<file path="src/rtl/soft_max_row_feeder.sv">
// Row sequencer for the SOFT_MAX engine: buffers one score row, streams it once for the
// denominator accumulation, replays it for the numerator pass, then waits for all results.
module soft_max_row_feeder #(
    parameter int DATA_WIDTH = 16,
    parameter int DATA_NUM   = 4,
    parameter int INFO_WIDTH = 20,
    parameter int MAX_BEATS  = 16,
    localparam int AW        = $clog2(MAX_BEATS) + 1
) (
    input  logic                           clk,
    input  logic                           rst,
    input  logic                           start,
    input  logic [AW-1:0]                  row_beats,
    input  logic [7:0]                     row_tag,
    input  logic                           in_vld,
    input  logic [DATA_NUM*DATA_WIDTH-1:0] in_data,
    output logic                           in_rdy,
    output logic                           sum_clear,
    output logic                           denomintor_in_vld,
    output logic                           numerator_in_vld,
    output logic [DATA_NUM*DATA_WIDTH-1:0] denomintor_in,
    output logic [DATA_NUM*DATA_WIDTH-1:0] numerator_in,
    output logic [INFO_WIDTH-1:0]          soft_max_info_in,
    input  logic                           denomintor_sum_ok,
    input  logic                           sm_out_vld,
    output logic                           busy,
    output logic                           row_done
);

    localparam int DW = DATA_NUM * DATA_WIDTH;
    localparam int BW = (MAX_BEATS > 1) ? $clog2(MAX_BEATS) : 1;
    localparam logic [AW-1:0] ONE   = AW'(1);
    localparam logic [AW-1:0] MAX_B = AW'(MAX_BEATS);

    localparam logic [2:0] S_IDLE     = 3'd0;
    localparam logic [2:0] S_LOAD     = 3'd1;
    localparam logic [2:0] S_CLEAR    = 3'd2;
    localparam logic [2:0] S_DEN      = 3'd3;
    localparam logic [2:0] S_WAIT_SUM = 3'd4;
    localparam logic [2:0] S_NUM      = 3'd5;
    localparam logic [2:0] S_DRAIN    = 3'd6;

    logic [2:0]    state;
    logic [AW-1:0] beats;
    logic [7:0]    tag;
    logic [AW-1:0] wr_idx;
    logic [AW-1:0] rd_idx;
    logic [AW-1:0] out_cnt;
    logic [DW-1:0] row_mem [MAX_BEATS];

    logic          load_fire;
    logic          load_last;
    logic          rd_last;
    logic [AW-1:0] rd_nxt;
    logic [AW-1:0] cnt_nxt;
    logic          start_ok;

    function automatic logic [INFO_WIDTH-1:0] info_word(input logic [AW-1:0] idx,
                                                        input logic last,
                                                        input logic [7:0] t);
        return {(INFO_WIDTH-16)'(0), last, 7'(idx), t};
    endfunction

    assign in_rdy    = (state == S_LOAD);
    assign busy      = (state != S_IDLE);
    assign load_fire = in_rdy && in_vld;
    assign load_last = load_fire && (wr_idx == beats - ONE);
    assign rd_last   = (rd_idx == beats - ONE);
    assign rd_nxt    = rd_idx + ONE;
    assign start_ok  = start && (row_beats != '0) && (row_beats <= MAX_B);

    // Result beats may start arriving during the replay; the count saturates at the row length.
    assign cnt_nxt = ((state == S_NUM || state == S_DRAIN) && sm_out_vld && (out_cnt != beats))
                     ? out_cnt + ONE : out_cnt;

    // NOTE: the row buffer has no reset; every entry read in a pass was written in LOAD first.
    always_ff @(posedge clk) begin
        if (load_fire) row_mem[wr_idx[BW-1:0]] <= in_data;
    end

    always_ff @(posedge clk or posedge rst) begin
        if (rst) begin
            state             <= S_IDLE;
            beats             <= '0;
            tag               <= '0;
            wr_idx            <= '0;
            rd_idx            <= '0;
            out_cnt           <= '0;
            sum_clear         <= 1'b0;
            denomintor_in_vld <= 1'b0;
            numerator_in_vld  <= 1'b0;
            denomintor_in     <= '0;
            numerator_in      <= '0;
            soft_max_info_in  <= '0;
            row_done          <= 1'b0;
        end else begin
            sum_clear <= 1'b0;
            row_done  <= 1'b0;
            out_cnt   <= cnt_nxt;
            case (state)
                S_IDLE: begin
                    if (start_ok) begin
                        beats  <= row_beats;
                        tag    <= row_tag;
                        wr_idx <= '0;
                        state  <= S_LOAD;
                    end
                end
                S_LOAD: begin
                    if (load_fire) wr_idx <= wr_idx + ONE;
                    if (load_last) begin
                        sum_clear <= 1'b1;
                        out_cnt   <= '0;
                        state     <= S_CLEAR;
                    end
                end
                S_CLEAR: begin
                    denomintor_in_vld <= 1'b1;
                    denomintor_in     <= row_mem[0];
                    soft_max_info_in  <= info_word('0, beats == ONE, tag);
                    rd_idx            <= '0;
                    state             <= S_DEN;
                end
                S_DEN: begin
                    if (rd_last) begin
                        denomintor_in_vld <= 1'b0;
                        denomintor_in     <= '0;
                        soft_max_info_in  <= '0;
                        rd_idx            <= '0;
                        state             <= S_WAIT_SUM;
                    end else begin
                        rd_idx           <= rd_nxt;
                        denomintor_in    <= row_mem[rd_nxt[BW-1:0]];
                        soft_max_info_in <= info_word(rd_nxt, rd_nxt == beats - ONE, tag);
                    end
                end
                S_WAIT_SUM: begin
                    if (denomintor_sum_ok) begin
                        numerator_in_vld <= 1'b1;
                        numerator_in     <= row_mem[0];
                        soft_max_info_in <= info_word('0, beats == ONE, tag);
                        rd_idx           <= '0;
                        state            <= S_NUM;
                    end
                end
                S_NUM: begin
                    if (rd_last) begin
                        numerator_in_vld <= 1'b0;
                        numerator_in     <= '0;
                        soft_max_info_in <= '0;
                        rd_idx           <= '0;
                        state            <= S_DRAIN;
                    end else begin
                        rd_idx           <= rd_nxt;
                        numerator_in     <= row_mem[rd_nxt[BW-1:0]];
                        soft_max_info_in <= info_word(rd_nxt, rd_nxt == beats - ONE, tag);
                    end
                end
                S_DRAIN: begin
                    // Looking at cnt_nxt lets the final result beat raise row_done on the next cycle.
                    if (cnt_nxt == beats) begin
                        row_done <= 1'b1;
                        state    <= S_IDLE;
                    end
                end
                default: state <= S_IDLE;
            endcase
        end
    end

endmodule

</file>
<file path="config.mk">
export PLATFORM = ihp-sg13g2
export DESIGN_NAME = soft_max_row_feeder
export DESIGN_NICKNAME = d
export VERILOG_FILES = /design/src/rtl/soft_max_row_feeder.sv
export SDC_FILE = /design/constraint.sdc
export NUM_CORES = 2
export LEC_CHECK = 0
export BUFFER_PORTS_ARGS = -buffer_cell sg13g2_buf_2
export CORE_MARGIN = 22
export CORE_UTILIZATION = 30
export CTS_BUF_LIST = sg13g2_buf_8
export CTS_CLUSTER_SIZE = 6
export DETAILED_ROUTE_END_ITERATION = 10
export SYNTH_ARGS = -nofsm -noshare
export SYNTH_HDL_FRONTEND = slang
export SYNTH_SLANG_ARGS = --single-unit
</file>
<file path="constraint.sdc">
create_clock -name clk -period 4.4 [get_ports clk]
set_clock_uncertainty 0.05 [all_clocks]
set_input_delay 0.44 -clock clk [delete_from_list [all_inputs] [get_ports clk]]
set_output_delay 0.44 -clock clk [all_outputs]
set_load 0.03 [all_outputs]
</file>
<file path="ihp-sg13g2_excerpts/config.mk">
# Excerpt of ihp-sg13g2/config.mk
# The design's config.mk overrides what is set with ?=.
export DONT_USE_CELLS += \
sg13g2_lgcp_1 \
sg13g2_sighold \
sg13g2_slgcp_1 \
sg13g2_dfrbp_2
export IO_PLACER_V ?= Metal2
export IO_PLACER_H ?= Metal3
export MIN_ROUTING_LAYER    ?= Metal2
export MAX_ROUTING_LAYER    ?= Metal5
</file>
<file path="ihp-sg13g2_excerpts/tech.lef">
# Excerpt of ihp-sg13g2/lef/sg13g2_tech.lef
LAYER Metal2
  TYPE ROUTING ;
  DIRECTION VERTICAL ;
  PITCH 0.48 ;
  WIDTH 0.20 ;
END Metal2
LAYER Metal3
  TYPE ROUTING ;
  DIRECTION HORIZONTAL ;
  PITCH 0.42 ;
  WIDTH 0.20 ;
END Metal3
LAYER Metal4
  TYPE ROUTING ;
  DIRECTION VERTICAL ;
  PITCH 0.48 ;
  WIDTH 0.20 ;
END Metal4
LAYER Metal5
  TYPE ROUTING ;
  DIRECTION HORIZONTAL ;
  PITCH 0.42 ;
  WIDTH 0.20 ;
END Metal5
# Excerpt of ihp-sg13g2/lef/sg13g2_stdcell.lef
SITE CoreSite
  CLASS CORE ;
  SIZE 0.48 BY 3.78 ;
END CoreSite
</file>
<file path="ihp-sg13g2_excerpts/setRC.tcl">
# Excerpt of ihp-sg13g2/setRC.tcl
# Resistance in kohm and capacitance in pF, per um of wire. Final timing uses extracted values instead.
set_layer_rc -layer Metal2 -resistance 2.53519E-03 -capacitance 1.69121E-04
set_layer_rc -layer Metal3 -resistance 1.54329E-03 -capacitance 1.82832E-04
set_layer_rc -layer Metal4 -resistance 6.31424E-04 -capacitance 1.66454E-04
set_layer_rc -layer Metal5 -resistance 6.84051E-04 -capacitance 8.57431E-05
set_wire_rc -signal -resistance 2.07259E-03 -capacitance 1.73072E-04
set_wire_rc -clock -resistance 2.48603E-03 -capacitance 1.44812E-04
</file>
<file path="ihp-sg13g2_excerpts/cells.lib">
/* An excerpt, not the whole library; the values are those that the flow read. Cells: for some kinds
   of gate, the type with the most instances after synthesis. It also covers part of the worst setup
   path after layout. Some of that path's arcs have their delay table, with only the index points
   near the path's slews and loads. Where several tables fit an arc's edges, the slowest sets its
   delay; tables that set no delay on this path are left out. The other tables are samples, cut to
   their first index points. Other cells, attributes and tables are omitted. */
/* ihp-sg13g2/lib/sg13g2_stdcell_typ_1p20V_25C.lib */
library (sg13g2_stdcell_typ_1p20V_25C) {
  delay_model : table_lookup;
  capacitive_load_unit (1,pf);
  leakage_power_unit : "1pW";
  time_unit : "1ns";
  voltage_unit : "1V";
  nom_temperature : 25;
  nom_voltage : 1.2;
  operating_conditions (sg13g2_stdcell_typ_1p20V_25C) {
    process : 1;
    temperature : 25;
    voltage : 1.2;
  }
  power_lut_template (POWER_7x7ds1) {
    variable_1 : input_transition_time;
    variable_2 : total_output_net_capacitance;
  }
  lu_table_template (TIMING_DELAY_7x7ds1) {
    variable_1 : input_net_transition;
    variable_2 : total_output_net_capacitance;
  }
  power_lut_template (passive_POWER_7x1ds1) {
    variable_1 : input_transition_time;
  }
  cell (sg13g2_a22oi_1) {
    area : 10.8486;
    cell_leakage_power : 138.865;
    pin (Y) {
      direction : "output";
      function : "!((A1*A2)+(B1*B2))";
      max_capacitance : 0.3;
    }
    pin (A1) {
      direction : "input";
      capacitance : 0.00310361;
    }
    pin (A2) {
      direction : "input";
      capacitance : 0.00309569;
    }
    pin (B1) {
      direction : "input";
      capacitance : 0.00303787;
    }
    pin (B2) {
      direction : "input";
      capacitance : 0.00301539;
    }
  }
  cell (sg13g2_buf_1) {
    area : 7.2576;
    cell_leakage_power : 110.317;
    pin (X) {
      direction : "output";
      function : "A";
      max_capacitance : 0.3;
    }
    pin (A) {
      direction : "input";
      capacitance : 0.00226339;
    }
  }
  cell (sg13g2_buf_2) {
    area : 9.072;
    pin (X) {
      direction : "output";
      function : "A";
      max_capacitance : 0.6;
      timing () {
        related_pin : "A";
        timing_sense : positive_unate;
        timing_type : combinational;
        cell_rise (TIMING_DELAY_7x7ds1) {
          index_1 ("0.6408, 1.263");
          index_2 ("0.0468, 0.078");
          values ( \
            "0.287749, 0.330368", \
            "0.368462, 0.411913" \
          );
        }
      }
    }
    pin (A) {
      direction : "input";
      capacitance : 0.00261926;
    }
  }
  cell (sg13g2_dfrbpq_1) {
    area : 48.9888;
    cell_leakage_power : 510.516;
    pin (Q) {
      direction : "output";
      function : "IQ";
      max_capacitance : 0.3;
      timing () {
        related_pin : "CLK";
        timing_sense : non_unate;
        timing_type : rising_edge;
        cell_rise (TIMING_DELAY_7x7ds1) {
          index_1 ("0.0186, 0.0966");
          index_2 ("0.0234, 0.039");
          values ( \
            "0.221556, 0.264872", \
            "0.259702, 0.303134" \
          );
        }
      }
    }
    pin (CLK) {
      direction : "input";
      capacitance : 0.00276968;
      internal_power () {
        rise_power (passive_POWER_7x1ds1) {
          index_1 ("0.0186, 0.0966, 0.174");
          values ( \
            "0.0110468, 0.0106605, 0.0106869" \
          );
        }
      }
    }
    pin (D) {
      direction : "input";
      capacitance : 0.00141962;
    }
    pin (RESET_B) {
      direction : "input";
      capacitance : 0.00508666;
    }
    ff (IQ,IQN) {
      clear : "RESET_B'";
      clocked_on : "CLK";
      next_state : "D";
    }
  }
  cell (sg13g2_mux2_1) {
    area : 18.144;
    cell_leakage_power : 246.339;
    pin (X) {
      direction : "output";
      function : "(!S*A0)+(S*A1)";
      max_capacitance : 0.3;
      timing () {
        related_pin : "S";
        timing_sense : negative_unate;
        timing_type : combinational;
        when : "(A0 * !A1)";
        cell_fall (TIMING_DELAY_7x7ds1) {
          index_1 ("0.174, 0.3294, 0.6408");
          index_2 ("0.001, 0.0234, 0.039");
          values ( \
            "0.193266, 0.259153, 0.295551", \
            "0.223782, 0.289763, 0.326061", \
            "0.268417, 0.334422, 0.370815" \
          );
        }
      }
      internal_power () {
        related_pin : "S";
        rise_power (POWER_7x7ds1) {
          index_1 ("0.0186, 0.0966, 0.174");
          index_2 ("0.001, 0.0234, 0.039");
          values ( \
            "0.00907677, 0.00945737, 0.00948487", \
            "0.00898543, 0.00934673, 0.00940513", \
            "0.00895423, 0.00924473, 0.00930633" \
          );
        }
      }
    }
    pin (A0) {
      direction : "input";
      capacitance : 0.00278055;
    }
    pin (A1) {
      direction : "input";
      capacitance : 0.00288461;
    }
    pin (S) {
      direction : "input";
      capacitance : 0.00505031;
    }
  }
  cell (sg13g2_nand2b_1) {
    area : 9.072;
    pin (Y) {
      direction : "output";
      function : "!(!A_N*B)";
      max_capacitance : 0.3;
      timing () {
        related_pin : "A_N";
        timing_sense : positive_unate;
        timing_type : combinational;
        cell_fall (TIMING_DELAY_7x7ds1) {
          index_1 ("0.0966, 0.174");
          index_2 ("0.001, 0.0234");
          values ( \
            "0.0948581, 0.191487", \
            "0.11484, 0.211766" \
          );
        }
      }
    }
    pin (A_N) {
      direction : "input";
      capacitance : 0.00224218;
    }
    pin (B) {
      direction : "input";
      capacitance : 0.00302537;
    }
  }
  cell (sg13g2_nor2_1) {
    area : 7.2576;
    pin (Y) {
      direction : "output";
      function : "!(A+B)";
      max_capacitance : 0.3;
      timing () {
        related_pin : "A";
        timing_sense : negative_unate;
        timing_type : combinational;
        cell_rise (TIMING_DELAY_7x7ds1) {
          index_1 ("0.0966, 0.174, 0.3294");
          index_2 ("0.108, 0.18, 0.3");
          values ( \
            "0.691418, 1.10509, 1.79543", \
            "0.720053, 1.13415, 1.82326", \
            "0.778382, 1.19248, 1.88214" \
          );
        }
      }
    }
    pin (A) {
      direction : "input";
      capacitance : 0.00304068;
    }
    pin (B) {
      direction : "input";
      capacitance : 0.00291906;
    }
  }
  cell (sg13g2_o21ai_1) {
    area : 9.072;
    cell_leakage_power : 126.64;
    pin (Y) {
      direction : "output";
      function : "!((A1+A2)*B1)";
      max_capacitance : 0.3;
    }
    pin (A1) {
      direction : "input";
      capacitance : 0.00337155;
    }
    pin (A2) {
      direction : "input";
      capacitance : 0.0033406;
    }
    pin (B1) {
      direction : "input";
      capacitance : 0.00320963;
    }
  }
}
</file>
# Cells and area after synthesis, for the excerpt's cell types
# synth_cells_by_type
cell_type	n	area_um2
dfrbpq_1	1196	58590.6
mux2_1	1083	19650.0
buf_1	211	1531.4
a22oi_1	182	1974.4
o21ai_1	155	1406.2
buf_2	103	934.4
nor2_1	96	696.7
nand2b_1	35	317.5
types not in the excerpt (33)	833	15917.7
all cells	3894	101018.9

# Slew, load and delay along the final worst setup path
# Extracted parasitics: loads include the wires, and delays are computed at the effective capacitance, not at the whole load.
# layout_launch
path_type	reg-to-reg
launch_clock_arrival_ns	0.4836
# layout_arcs
cell_type	pins	edges	wire_delay_in_ns	input_slew_ns	fanout	load_cap_pF	arc_delay_ns
dfrbpq_1	CLK to Q	rise to rise	0.0000	0.0305	7	0.0352	0.2597
nor2b_2	B_N to Y	rise to rise	0.0004	0.1477	3	0.0128	0.1684
nand3b_1	C to Y	rise to fall	0.0001	0.0747	6	0.0277	0.2440
buf_1	A to X	fall to fall	0.0008	0.2464	8	0.0479	0.2321
nand2b_1	A_N to Y	fall to fall	0.0004	0.1540	4	0.0209	0.1953
nor2_1	A to Y	fall to rise	0.0004	0.1407	8	0.1328	0.8481
buf_2	A to X	rise to rise	0.0044	1.0850	8	0.0677	0.3737
buf_1	A to X	rise to rise	0.0016	0.1559	8	0.0863	0.3389
mux2_1	S to X	rise to fall	0.0040	0.3544	1	0.0054	0.2402
# layout_path_end
arrival_ns	3.3961
required_time_ns	4.7064
setup_slack_ns	1.3102

==> results.sh <==
export IMPL_yosysWarnings=1
export IMPL_grt_busiest_layer="Metal2"
export IMPL_num_vias=34502
export IMPL_die_y_um=624.3
export IMPL_ios=237
export IMPL_power_density_mw_per_mm2=329.7
export IMPL_grtUsagemetal4_pct=0.05683
export IMPL_dieArea_sq_mm=0.3898
export IMPL_ys_types=41
export IMPL_cts_resized=0
export IMPL_synth_top_area_share_pct=58.00
export IMPL_p_leak_nw=14350
export IMPL_maxCapViolCount=0
export IMPL_cts_setup_buffers=0
export IMPL_htreeDepth=5
export IMPL_setup_violations=0
export IMPL_slowest_stage="nor2_1"
export IMPL_grt_pass1_vias=37921
export IMPL_vdd_drop_max_mv=5.177
export IMPL_port_buffers=230
export IMPL_synth_area_leaders="dfrbpq_1 (58%), mux2_1 (19%), mux4_1 (9.1%)"
export IMPL_min_period_over_period_pct=70.22
export IMPL_syn_cell_area_sq_mm=0.1010
export IMPL_cts_sinks=1196
export IMPL_dp_cells=5274
export IMPL_fmax_mhz=323.7
export IMPL_stdcell_count=5566
export IMPL_fin_setup_tns_ns=0
export IMPL_overflow=0
export IMPL_taps=0
export IMPL_cts_clk_slew_worst_paths_ns=0.03
export IMPL_fin_crit_ns=3.090
export IMPL_cpPeakStageDelay_ns=0.85
export IMPL_dpl_hpwl_um=167500
export IMPL_use_metal3_pct=12.94
export IMPL_rsz0062_at_grt="false"
export IMPL_diodes=0
export IMPL_cp_cell_sequence="nor2b_2 > nand3b_1 > buf_1 > nand2b_1 > nor2_1 > buf_2 > buf_1 > mux2_1"
export IMPL_fp_coreArea_sq_mm=0.3353
export IMPL_violations="max-fanout violations"
export IMPL_drc=0
export IMPL_syn_inst=3894
export IMPL_cts_tree="built"
export IMPL_grt_util_all_layers_pct=7.140
export IMPL_wirelength_um=220600
export IMPL_min_path_type="primary input to register"
export IMPL_globalplace_congestion=0.4901
export IMPL_crit_top_cell="buf_1"
export IMPL_setup_worst_path_class="register to register"
export IMPL_routedWlPerCell_um=39.63
export IMPL_row_count=153
export IMPL_status="finished, violations left"
export IMPL_required_ns=4.71
export IMPL_synth_top_flop_cell="dfrbpq_1"
export IMPL_clock_latency_ns=0.51
export IMPL_fill_cells=20563
export IMPL_cts_buffers=249
export IMPL_synth_top_area_cell="dfrbpq_1"
export IMPL_antenna_found_initial=7
export IMPL_drt_iter0_markers=1495
export IMPL_pre_cts_slack_ns=1.161
export IMPL_initial_utilization_pct=30.13
export IMPL_synth_seq_cells=1196
export IMPL_area_growth_pct=15.53
export IMPL_grt_first_pass_wirelength_um=317400
export IMPL_cp_arrival_ns=3.40
export IMPL_hold_viol=0
export IMPL_relSlewSlack_pct=38.06
export IMPL_hold_ws_ns=0.1006
export IMPL_synth_sequential_area_ratio_pct=58.00
export IMPL_grt_max_degree=17
export IMPL_drv_slew=0
export IMPL_clk_path_buf_depth=4
export IMPL_holdBufCountCts=12
export IMPL_drt_vias_per_instance=6.199
export IMPL_nNetsFinal=5641
export IMPL_setup_ws_ns=1.310
export IMPL_cp_start_kind="register"
export IMPL_drv_fanout=1
export IMPL_drive_above_1_share_pct=9.738
export IMPL_fp_dieW_um=624.3
export IMPL_cts_root_buf="buf_8"
export IMPL_endpoint_kind="register"
export IMPL_path_max_fanout=8
export IMPL_dr_pass1_iters=5
export IMPL_postRouteAntennaNets=0
export IMPL_synth_area_per_cell_sq_um=25.94
export IMPL_worstMarginPinSlew_ns=1.553
export IMPL_grt_metal2_usage_pct=15.77
==> cells by family (layout without fill, tap and decap cells) <==
family,after synthesis,in the layout,share of synthesized area (%)
buf+inv,493,1137,4.966
flops,1196,1196,58.00
other cells,2,1030,0.01437
simple gates,331,331,2.845
compound gates,512,512,5.087
xor+xnor,34,34,0.4885
mux,1326,1326,28.60
==> worst max-delay path, delay by kind of cell, from the launching register on <==
family        cells  cell delay (ns)
buf+inv           3             0.94
simple gates      4             1.46
flops             1             0.26
mux               1             0.24
==> synthesized netlist by cell type, types with 3 or more instances <==
cell / n
a21oi_1: 139
nor2b_1: 15
and2_1: 12
buf_4: 107
mux2_1: 1083
inv_1: 38
nand2_1: 95
buf_8: 31
xor2_1: 10
nor3_1: 8
nor4_1: 7
a22oi_1: 182
mux4_1: 242
nand4_1: 3
a221oi_1: 21
o21ai_1: 155
buf_2: 103
xnor2_1: 24
or3_1: 16
or2_1: 7
nor4_2: 5
nand2b_1: 35
nand3_1: 10
dfrbpq_1: 1196
buf_1: 211
a21o_1: 14
nor2_1: 96
nand3b_1: 13
==> layout by cell type, fill, tap and decap left out, types with 13 or more instances in the layout <==
master / instances
a21o_1: 14
nand3b_1: 13
a22oi_1: 182
mux4_1: 242
nand2b_1: 35
nor2b_1: 15
dlygate4sd3_1: 33
o21ai_1: 155
inv_1: 38
a21oi_1: 139
tiehi: 1024
buf_1: 537
nand2_1: 95
dfrbpq_1: 1196
buf_8: 261
a221oi_1: 21
or3_1: 16
xnor2_1: 24
buf_2: 260
mux2_1: 1083
nor2_1: 96
==> area by class of cell <==
cell class	count	area [sq um]	area share, %
clock buffer	257	6062	5.194
clock inverter	2	14.52	0.01244
inverter	40	221.4	0.1897
multi-input combinational	2203	37400	32.05
sequential	1196	58590	50.20
tie	1030	7475	6.405
timing repair buffer	838	6947	5.952
==> sequential cells by signal, indices dropped and copies added (netlist names) <==
signal / cells
beats: 5
denomintor_in: 64
denomintor_in_vld: 1
numerator_in: 64
numerator_in_vld: 1
out_cnt: 5
rd_idx: 4
row_done: 1
row_mem: 1024
soft_max_info_in: 10
state: 3
sum_clear: 1
tag: 8
wr_idx: 5
==> path summary, 6_finish.rpt <==
path / startpoint / cells after the start / slack (ns) / endpoint
max: state[0] / 8 / 1.31 / row_mem[6][18]
min: in_data[49] / 2 / 0.10 / row_mem[0][49]
max reg2reg: state[0] / 8 / 1.31 / row_mem[6][18]
min reg2reg: numerator_in[4] / 2 / 0.23 / numerator_in[4]
max in group asynchronous: rst / 6 / 2.80 / numerator_in[32]
min in group asynchronous: rst / 3 / 0.58 / denomintor_in[56]
==> stage by stage <==
step                      utilization, %  power, mW  instance area [sq um]
after detailed placement           32.83      31.29                 110100
after floorplan                        -      28.14                 108500
after CTS                          34.70      38.58                 116400
after global placement             32.83      31.13                 110100
after global routing               34.80      40.01                 116700
final                              34.80      38.48                 116700
==> power breakdown <==
part	internal, mW	switching [mW]
Combinational	5.43	5.43
Clock	4.29	3.03
Sequential	19.0	1.27
Total	28.7	9.74
==> per-layer routing <==
metal   share of wire (%)  wire [um]
Metal5             0.0073         16
Metal4                1.2       2548
Metal3                 49     109000
Metal2                 49     109000
Note: power is estimated with default switching activity, not from simulation.
